===== src/rtl/key_entry_pkg.sv =====
// Shared types and widths for the key_entry block.
//   DATA_W  : operand switch / latched data width
//   COUNT_W : accepted-entry counter width
//   state_e : key entry FSM states
package key_entry_pkg;

    localparam int unsigned DATA_W  = 3;
    localparam int unsigned COUNT_W = 4;

    typedef enum logic [1:0] {
        IDLE       = 2'd0,
        PRESS_DB   = 2'd1,
        HELD       = 2'd2,
        RELEASE_DB = 2'd3
    } state_e;

endpackage


===== src/rtl/key_entry_if.sv =====
// Pushbutton / operand entry interface.
//   key_n  : raw active-low pushbutton (asynchronous, bouncing)
//   sw     : raw operand switches (asynchronous)
//   data   : operand latched at the most recent accepted entry
//   strobe : one-cycle pulse per accepted entry, data valid with it
//   count  : accepted entries modulo 16
//   busy   : entry FSM not idle
// master drives the raw inputs and observes results; slave is the block.
interface key_entry_if;
    import key_entry_pkg::*;

    logic               key_n;
    logic [DATA_W-1:0]  sw;
    logic [DATA_W-1:0]  data;
    logic               strobe;
    logic [COUNT_W-1:0] count;
    logic               busy;

    modport master (
        output key_n,
        output sw,
        input  data,
        input  strobe,
        input  count,
        input  busy
    );

    modport slave (
        input  key_n,
        input  sw,
        output data,
        output strobe,
        output count,
        output busy
    );

endinterface


===== src/rtl/key_entry_sync2.sv =====
// Two-flop synchronizer for asynchronous inputs.
//   clk, rst_n : clock and asynchronous active-low reset
//   d_i        : asynchronous input
//   q_o        : synchronized output (two clk cycles of latency)
// RST_VAL sets the reset level of both stages.
module sync2 #(
    parameter int unsigned      WIDTH   = 1,
    parameter logic [WIDTH-1:0] RST_VAL = '0
) (
    input  logic             clk,
    input  logic             rst_n,
    input  logic [WIDTH-1:0] d_i,
    output logic [WIDTH-1:0] q_o
);

    logic [WIDTH-1:0] meta_q;
    logic [WIDTH-1:0] sync_q;

    always_ff @(posedge clk or negedge rst_n) begin
        if (!rst_n) begin
            meta_q <= RST_VAL;
            sync_q <= RST_VAL;
        end else begin
            meta_q <= d_i;
            sync_q <= meta_q;
        end
    end

    assign q_o = sync_q;

endmodule


===== src/rtl/key_entry.sv =====
// Debounced pushbutton operand entry.
//   Clock  : system clock
//   Resetn : asynchronous active-low reset
//   bus    : key_entry_if.slave (key_n, sw in; data, strobe, count, busy out)
// A press is accepted after DEBOUNCE_CYCLES stable pressed cycles; the
// switches are latched into data with a one-cycle strobe and count
// increments. Release is debounced the same way.
// Optional build macro KEY_ENTRY_REPEAT_EN: while the key stays held, a new
// entry is generated every REPEAT_CYCLES cycles after the previous strobe.
module key_entry
    import key_entry_pkg::*;
#(
    parameter int unsigned DEBOUNCE_CYCLES = 4,
    parameter int unsigned REPEAT_CYCLES   = 16
) (
    input  logic        Clock,
    input  logic        Resetn,
    key_entry_if.slave  bus
);

    localparam int unsigned DB_W = $clog2(DEBOUNCE_CYCLES);
    localparam logic [DB_W-1:0] DB_LAST = DB_W'(DEBOUNCE_CYCLES - 1);

    // Elaboration-time parameter range checks.
    if ((DEBOUNCE_CYCLES < 2) || (DEBOUNCE_CYCLES > 255)) begin : g_db_range_err
        $error("key_entry: DEBOUNCE_CYCLES must be in 2..255");
    end
    if ((REPEAT_CYCLES < 2) || (REPEAT_CYCLES > 65535)) begin : g_rep_range_err
        $error("key_entry: REPEAT_CYCLES must be in 2..65535");
    end

    logic              key_sync;
    logic [DATA_W-1:0] sw_sync;
    logic              pressed;

    sync2 #(.WIDTH(1), .RST_VAL(1'b1)) u_key_sync (
        .clk   (Clock),
        .rst_n (Resetn),
        .d_i   (bus.key_n),
        .q_o   (key_sync)
    );

    sync2 #(.WIDTH(DATA_W), .RST_VAL('0)) u_sw_sync (
        .clk   (Clock),
        .rst_n (Resetn),
        .d_i   (bus.sw),
        .q_o   (sw_sync)
    );

    assign pressed = ~key_sync;

    state_e             state_q,  state_d;
    logic [DB_W-1:0]    db_cnt_q, db_cnt_d;
    logic [DATA_W-1:0]  data_q,   data_d;
    logic               strobe_q, strobe_d;
    logic [COUNT_W-1:0] count_q,  count_d;
    logic               busy_q,   busy_d;

`ifdef KEY_ENTRY_REPEAT_EN
    localparam int unsigned REP_W = $clog2(REPEAT_CYCLES);
    localparam logic [REP_W-1:0] REP_LAST = REP_W'(REPEAT_CYCLES - 1);

    logic [REP_W-1:0] rep_cnt_q, rep_cnt_d;
`endif

    // Next state and registered outputs. The debounce counter defaults to
    // zero and only advances while staying in a debounce state, so every
    // state entry starts it from zero.
    always_comb begin
        state_d  = state_q;
        db_cnt_d = '0;
        data_d   = data_q;
        strobe_d = 1'b0;
        count_d  = count_q;
`ifdef KEY_ENTRY_REPEAT_EN
        rep_cnt_d = '0;
`endif

        unique case (state_q)
            IDLE: begin
                if (pressed) begin
                    state_d = PRESS_DB;
                end
            end

            PRESS_DB: begin
                if (!pressed) begin
                    state_d = IDLE;
                end else if (db_cnt_q == DB_LAST) begin
                    state_d  = HELD;
                    strobe_d = 1'b1;
                    data_d   = sw_sync;
                    count_d  = count_q + COUNT_W'(1);
                end else begin
                    db_cnt_d = db_cnt_q + DB_W'(1);
                end
            end

            HELD: begin
                if (!pressed) begin
                    state_d = RELEASE_DB;
                end
`ifdef KEY_ENTRY_REPEAT_EN
                // Repeat period is measured from the previous strobe.
                else if (rep_cnt_q == REP_LAST) begin
                    strobe_d = 1'b1;
                    data_d   = sw_sync;
                    count_d  = count_q + COUNT_W'(1);
                end else begin
                    rep_cnt_d = rep_cnt_q + REP_W'(1);
                end
`endif
            end

            RELEASE_DB: begin
                if (pressed) begin
                    state_d = HELD;
                end else if (db_cnt_q == DB_LAST) begin
                    state_d = IDLE;
                end else begin
                    db_cnt_d = db_cnt_q + DB_W'(1);
                end
            end

            default: begin
                state_d = IDLE;
            end
        endcase

        busy_d = (state_d != IDLE);
    end

    // State and output registers.
    always_ff @(posedge Clock or negedge Resetn) begin
        if (!Resetn) begin
            state_q  <= IDLE;
            db_cnt_q <= '0;
            data_q   <= '0;
            strobe_q <= 1'b0;
            count_q  <= '0;
            busy_q   <= 1'b0;
        end else begin
            state_q  <= state_d;
            db_cnt_q <= db_cnt_d;
            data_q   <= data_d;
            strobe_q <= strobe_d;
            count_q  <= count_d;
            busy_q   <= busy_d;
        end
    end

`ifdef KEY_ENTRY_REPEAT_EN
    always_ff @(posedge Clock or negedge Resetn) begin
        if (!Resetn) begin
            rep_cnt_q <= '0;
        end else begin
            rep_cnt_q <= rep_cnt_d;
        end
    end
`endif

    assign bus.data   = data_q;
    assign bus.strobe = strobe_q;
    assign bus.count  = count_q;
    assign bus.busy   = busy_q;

endmodule


===== src/flat_wrapper.sv =====
// flat-port wrapper written by rule: the top's interface ports become plain ports
module key_entry_flat import key_entry_pkg::*;
#(
    parameter int unsigned DEBOUNCE_CYCLES = 4,
    parameter int unsigned REPEAT_CYCLES   = 16
)
  (Clock, Resetn, bus_key_n, bus_sw, bus_data, bus_strobe, bus_count, bus_busy);
  key_entry_if bus_i ();
  input  logic Clock;
  input  logic Resetn;
  input wire logic [$bits(bus_i.key_n)-1:0] bus_key_n;
  input wire logic [$bits(bus_i.sw)-1:0] bus_sw;
  output wire logic [$bits(bus_i.data)-1:0] bus_data;
  output wire logic [$bits(bus_i.strobe)-1:0] bus_strobe;
  output wire logic [$bits(bus_i.count)-1:0] bus_count;
  output wire logic [$bits(bus_i.busy)-1:0] bus_busy;
  assign bus_i.key_n = bus_key_n;
  assign bus_i.sw = bus_sw;
  assign bus_data = bus_i.data;
  assign bus_strobe = bus_i.strobe;
  assign bus_count = bus_i.count;
  assign bus_busy = bus_i.busy;
  key_entry #(.DEBOUNCE_CYCLES(DEBOUNCE_CYCLES), .REPEAT_CYCLES(REPEAT_CYCLES)) u_core (.Clock(Clock), .Resetn(Resetn), .bus(bus_i));
endmodule

===== config.mk =====
export PLATFORM = ihp-sg13g2
export DESIGN_NAME = key_entry_flat
export DESIGN_NICKNAME = d
export VERILOG_FILES = /design/src/rtl/key_entry_pkg.sv /design/src/rtl/key_entry_if.sv /design/src/rtl/key_entry_sync2.sv /design/src/rtl/key_entry.sv /design/src/flat_wrapper.sv
export SDC_FILE = /design/constraint.sdc
export NUM_CORES = 1
export LEC_CHECK = 0
export ABC_CLOCK_PERIOD_IN_PS = 1500
export CAP_MARGIN = 20
export CORE_AREA = 25 25 88 91
export DETAILED_ROUTE_END_ITERATION = 16
export DIE_AREA = 0 0 113 116
export DONT_BUFFER_PORTS = 1
export MAX_ROUTING_LAYER = Metal4
export PLACE_DENSITY = 0.51
export SLEW_MARGIN = 20
export SYNTH_ARGS = -nofsm -noshare
export SYNTH_HDL_FRONTEND = slang
export SYNTH_SLANG_ARGS = --single-unit

===== constraint.sdc =====
create_clock -name Clock -period 1.5 [get_ports Clock]
set_clock_uncertainty 0.2 [all_clocks]
set_input_delay 0.3 -clock Clock [delete_from_list [all_inputs] [get_ports Clock]]
set_output_delay 0.3 -clock Clock [all_outputs]
set_load 0.01 [all_outputs]

==> flow_summary.ini, run 1 <==
[global_route]
track_usage_pct = 2.96
grt_pass1_wl_mm = 2.71
grt_pass1_vias = 406
antenna_found_initial = 0
overflow = 0
grt_max_degree = 20

[yosys]
synth_cells = 48
synth.area.top_cells = dfrbpq_1, xnor2_1, mux2_1
synth_fp_nets = 54
synth_top_cell_by_area = dfrbpq_1
synth.avg_cell_area_um2 = 28.5
synth_ff_type = dfrbpq_1
yosysMostFrequentCell = dfrbpq_1
synth_top_area_share_pct = 75.1
yosysWarnings = 1
synth_comb_area_leader = simple AND/OR/NAND/NOR gates
ys_types = 16
yosys-top-cells-count = dfrbpq_1, xnor2_1, inv_1, mux2_1, nor2_1
synth_seq_cells = 21
synth.area.mux_share_pct = 5.43
synth-compound-area-share_pct = 0.662
seq_area_frac_synth_pct = 75.1
synth-simple-area-share_pct = 7.81
syn_area_um2 = 1370
synthXorXnorAreaFrac_pct = 6.36

[sta]
tightest_slew_ns = 0.477
tns_ns = 0
rsz0062_at_grt = false
clock.fmax_ghz = 0.807
finalHoldViolCount = 0
drv_fanout = 1
setup-violations-final = 0
fin_hold_ws_ns = 0.00159
period_needed_ns = 1.24
fin_crit_sh_pct = 82.6
max_slew_margin_pct = 81.0
slew_violations = 0

[cts]
cts_buffers = 5
cts_tree = done
cts_root_buf = buf_2
cts-resized-gates = 0
clock_latency_ns = 0.20
post-cts-setup-buffers = 0
clkTransAtPathRegs_ns = 0.06
cts_hold_buf = 6
cts.sink_count = 21
htree_levels = 2
cts_buffer_depth = 2

[final_layout]
seqCellArea_um2 = 1030
nFillCells = 255
fin_area_um2 = 1500
multi_input_area_um2 = 278
layout-drive-gt1-share_pct = 13.1
nNetsFinal = 66
antennaDiodeCount = 0
area_growth_pct = 9.40

[detailed_routing]
wl_per_cell_um = 28.5
first_pass_iters = 2
wl_metal3_um = 708
vias_per_cell = 5.74
num_vias = 350
ant_nets = 0
drt_iter0_drc = 18
wirelength_mm = 1.74
wl_metal4_um = 0
drcViolationCount = 0
wl_metal2_mm = 1.03

[floorplanning]
std_cell_rows = 17
dieWidth_um = 113
dieArea_um2 = 13100
die_height_um = 116
initial_core_util_pct = 34.2
ios = 15
core_area_um2 = 4010
taps = 0

[critical_path]
worstPathArrival_ns = 0.98
cp_slowest_cell = dlygate4sd3_1
r2r_setup_slack_ns = 0.42
reg2reg_depth = 3
startpoint_type = primary input
cp_max_fo = 18
cpPeakStageDelay_ns = 0.67
critical_path.cell_chain = dlygate4sd3_1
r2r-end = u_core.bus.data[0]$_DFFE_PN0P_
crit_family = buffers and inverters
endpoint_kind = asynchronous set/reset pin
worstSetupPathType = in -> async
worstPathRequired_ns = 1.24
r2r_start = u_core.db_cnt_q[0]$_DFF_PN0_
cp_num_buf_inv = 1

[placed_design]
placed_area_um2 = 1320
dp_hpwl_mm = 1.18
gp_congestion = 0.578
io_buffers = 0

[min_path]
hold_path_end = u_core.u_sw_sync.q_o[2]$_DFF_PN0_
hold_path.class = reg -> reg
hold_start = u_core.u_sw_sync.meta_q[2]$_DFF_PN0_
min_path_cells = 0

[outcome]
status = finished with violations
violations = fanout limit

[power_and_ir_drop]
p_per_area_nw_per_um2 = 787
p_leak_nw = 163
ir_drop_mv = 2.24

[run]
cap_viol_max_count = 0
[per-stage QoR]
| stage | setup WS (ns) | total power, mW | cells | utilization [%] |
|---|---|---|---|---|
| 4_1_cts | 0.409 | 1.18 | 60 | 37.0 |
| 3_3_place_gp | 0.454 | 0.986 | 46 | 33.0 |
| 5_1_grt | 0.236 | 1.23 | 61 | 37.4 |
| 3_5_place_dp | 0.436 | 0.988 | 46 | 33.0 |
| 6_report | 0.261 | 1.18 | 61 | 37.4 |
| 2_1_floorplan | 0.464 | 0.967 | 48 | - |
[cells in the final DEF, fill, tap and decap left out]
cell / instances
dfrbpq_1: 21
buf_2: 5
and2_2: 1
nand3_1: 1
nand4_1: 2
mux2_2: 1
xor2_1: 1
nand2b_1: 1
nor2_1: 3
xnor2_1: 5
and3_1: 1
o21ai_1: 1
inv_1: 6
dlygate4sd3_1: 7
mux2_1: 3
and2_1: 1
nor2b_2: 1
[registers in the layout (all words and copies together), names as in the netlist]
| signal | flops |
|---|---|
| u_core.u_sw_sync.meta_q | 3 |
| u_core.bus.data | 3 |
| u_core.u_key_sync.meta_q | 1 |
| u_core.u_key_sync.q_o | 1 |
| u_core.state_q | 2 |
| u_core.u_sw_sync.q_o | 3 |
| u_core.bus.count | 4 |
| u_core.bus.strobe | 1 |
| u_core.db_cnt_q | 2 |
| u_core.bus.busy | 1 |
[power by group]
group	switching (mW)	internal [mW]	total, mW
registers	0.0497	0.857	0.907
logic	0.0299	0.0501	0.0800
clock network	0.120	0.0726	0.193
[metal layers]
| metal | share of wire, % | track usage [%] | vias to the layer above |
|---|---|---|---|
| Metal1 | - | - | 195 |
| Metal5 | 0 | - | - |
| Metal2 | 59 | 5.66 | 155 |
| Metal3 | 41 | 3.16 | 0 |
| Metal4 | 0 | 0 | 0 |
[area by class of cell]
cell class                      count  area share, %
Clock inverter                      3           1.09
Clock buffer                        5           3.03
Sequential cell                    21           68.6
Multi-Input combinational cell     22           18.5
Timing Repair Buffer                7           7.63
Inverter                            3           1.09
[cells by family after synthesis]
family | count (synthesis)
and+or+nand+nor | 11
muxes | 4
xor gates and xnor gates | 6
buffers and inverters | 5
AOI/OAI and AO/OA | 1
DFF | 21
[worst max-delay path by stage]
stage	slack (ns)	to	cells past startpoint	startpoint
global placement	0.45	u_core.bus.data[2]$_DFFE_PN0P_	3	u_core.db_cnt_q[0]$_DFF_PN0_
detailed placement	0.44	u_core.bus.data[2]$_DFFE_PN0P_	3	u_core.db_cnt_q[0]$_DFF_PN0_
CTS	0.41	u_core.bus.data[0]$_DFFE_PN0P_	3	u_core.db_cnt_q[0]$_DFF_PN0_
floorplan	0.46	u_core.bus.data[0]$_DFFE_PN0P_	5	u_core.db_cnt_q[0]$_DFF_PN0_
global route	0.24	u_core.bus.count[0]$_DFFE_PN0P_	1	Resetn
finish	0.26	u_core.bus.data[0]$_DFFE_PN0P_	1	Resetn
Note: power is estimated with default switching activity, not from simulation.
==> inputs of run 2 (changes only) <==
Settings changed: ABC_AREA set to 1, ABC_CLOCK_PERIOD_IN_PS 1500 to 1050, PLACE_DENSITY 0.51 to 0.54.
Clock period 1.5 ns to 1.05 ns, I/O delays scaled along.
==> flow_summary.ini, run 2 <==
[final_layout]
nFillCells = 258
layout-drive-gt1-share_pct = 12.0
final_util_pct = 39.2
layout_common_cells = dfrbpq_1, nand2_1, inv_1
final_common_cell = dfrbpq_1
seqCellArea_um2 = 1030
area_growth_pct = 11.7
largest_register_ffs = 4
multi_input_area_um2 = 314
antennaDiodeCount = 0
fin_area_um2 = 1570
nNetsFinal = 88

[yosys]
ys_types = 13
syn_area_um2 = 1410
yosys-top-cells-count = dfrbpq_1, nand2_1, inv_1, o21ai_1, nor2_1
synth_top_area_share_pct = 73.2
yosysWarnings = 1
seq_area_frac_synth_pct = 73.2
synth_fp_nets = 72
synth.area.top_cells = dfrbpq_1, nand2_1, o21ai_1
synth.avg_cell_area_um2 = 21.3
synth_seq_cells = 21
synth_ff_type = dfrbpq_1
yosysMostFrequentCell = dfrbpq_1
synth_top_cell_by_area = dfrbpq_1
synth_cells = 66

[critical_path]
r2r_setup_slack_ns = 0.06
worstPathArrival_ns = 0.85
cp_max_fo = 8
reg2reg_depth = 5
worstPathRequired_ns = 0.91
worstSetupPathType = reg -> reg
startpoint_type = flip-flop
endpoint_kind = flip-flop
r2r_start = u_core.db_cnt_q[1]$_DFF_PN0_
r2r-end = u_core.bus.count[2]$_DFFE_PN0P_

[detailed_routing]
wirelength_mm = 1.79
first_pass_iters = 3
vias_per_cell = 4.96
wl_metal3_um = 845
wl_per_cell_um = 21.5
drt_iter0_drc = 15
ant_nets = 0
drcViolationCount = 0
num_vias = 412
wl_metal2_um = 939
wl_metal4_um = 0

[cts]
cts_hold_buf = 4
cts_tree = done
cts.sink_count = 21
clock_latency_ns = 0.19
cts_root_buf = buf_2
htree_levels = 2
cts_buffers = 5
cts_buffer_depth = 2
clkTransAtPathRegs_ns = 0.06

[sta]
drv_fanout = 0
slew_violations = 0
fin_crit_sh_pct = 93.9
fin_hold_ws_ns = -0.0867
setup-violations-final = 0
clock.fmax_ghz = 1.01
tightest_slew_ns = 0.135
max_slew_margin_pct = 94.6
rsz0062_at_grt = false
finalHoldViolCount = 21
period_needed_ns = 0.985
tns_ns = 0

[power_and_ir_drop]
p_leak_nw = 157
p_per_area_nw_per_um2 = 1070
ir_drop_mv = 6.32

[floorplanning]
std_cell_rows = 17
core_area_um2 = 4010
ios = 15
taps = 0
initial_core_util_pct = 35.1
dieWidth_um = 113
die_height_um = 116
dieArea_um2 = 13100

[global_route]
grt_pass1_wl_mm = 2.89
track_usage_pct = 3.08
overflow = 0
antenna_found_initial = 0
grt_max_degree = 22
grt_pass1_vias = 468

[run]
cap_viol_max_count = 0

[outcome]
violations = hold timing
status = finished with violations

[placed_design]
dp_hpwl_mm = 1.29
io_buffers = 0
placed_area_um2 = 1420
gp_congestion = 0.595

[min_path]
hold_path.class = in -> async
-- run 2: cell families (layout without fill, tap and decap cells) --
group                  count (synthesis)  in the layout  share of synthesized area, %
AO/OA/AOI/OAI                          6              6                          3.87
AND/OR/NAND/NOR                       25             25                          14.3
flip-flops                            21             21                          73.2
XOR/XNOR                               4              4                          4.13
buffers and inverters                 10             27                          4.52
-- run 2: critical path, stage by stage (launching register included) --
cell	delay [ns]
dfrbpq_1	0.21
nand2_2	0.06
nor2b_2	0.08
nand2_2	0.09
buf_4	0.11
o21ai_1	0.09
-- run 2: routing by layer --
layer,vias to the layer above,share of wire (%),global-route usage [%]
Metal5,-,0,-
Metal4,0,0,0
Metal3,0,47,4.20
Metal2,164,53,4.75
Metal1,248,-,-
-- run 2: through the flow --
stage | power, mW | instances | worst slack [ns]
2_1_floorplan | 1.38 | 66 | 0.167
3_3_place_gp | 1.42 | 68 | 0.0927
3_5_place_dp | 1.42 | 68 | 0.0710
4_1_cts | 1.69 | 80 | 0.0289
5_1_grt | 1.76 | 83 | 0.0000985
6_report | 1.68 | 83 | 0.0645
-- run 2: how the worst max path moves through the flow --
stage	startpoint	endpoint	slack (ns)	cells after the start
floorplan	u_core.db_cnt_q[0]$_DFF_PN0_	u_core.bus.count[0]$_DFFE_PN0P_	0.17	5
global placement	u_core.db_cnt_q[0]$_DFF_PN0_	u_core.bus.data[2]$_DFFE_PN0P_	0.09	5
detailed placement	u_core.db_cnt_q[0]$_DFF_PN0_	u_core.bus.count[2]$_DFFE_PN0P_	0.07	5
CTS	u_core.db_cnt_q[0]$_DFF_PN0_	u_core.bus.count[2]$_DFFE_PN0P_	0.03	5
global route	u_core.u_key_sync.q_o$_DFF_PN1_	u_core.bus.data[2]$_DFFE_PN0P_	0.0001	5
finish	u_core.db_cnt_q[1]$_DFF_PN0_	u_core.bus.count[2]$_DFFE_PN0P_	0.06	5
-- run 2: repair_timing --
item                                    4_1_cts  5_1_grt
gates resized for setup                       0        1
endpoints found under the hold margin        25       21
setup buffers                                 0        3
endpoints found under the setup margin        0        5
-- run 2: final cells by class --
class / instances / area share, %
flip-flops and latches: 21 / 65.6
clock buffers: 5 / 2.89
repair buffers: 10 / 7.39
multi-input cells: 35 / 20.0
inverters: 9 / 3.12
clock inverters: 3 / 1.04
-- run 2: where the power goes --
group	switching (mW)	total, mW	internal (mW)
Sequential	0.0531	1.28	1.23
Combinational	0.0579	0.128	0.0700
Clock	0.164	0.268	0.104
Total	0.275	1.68	1.40
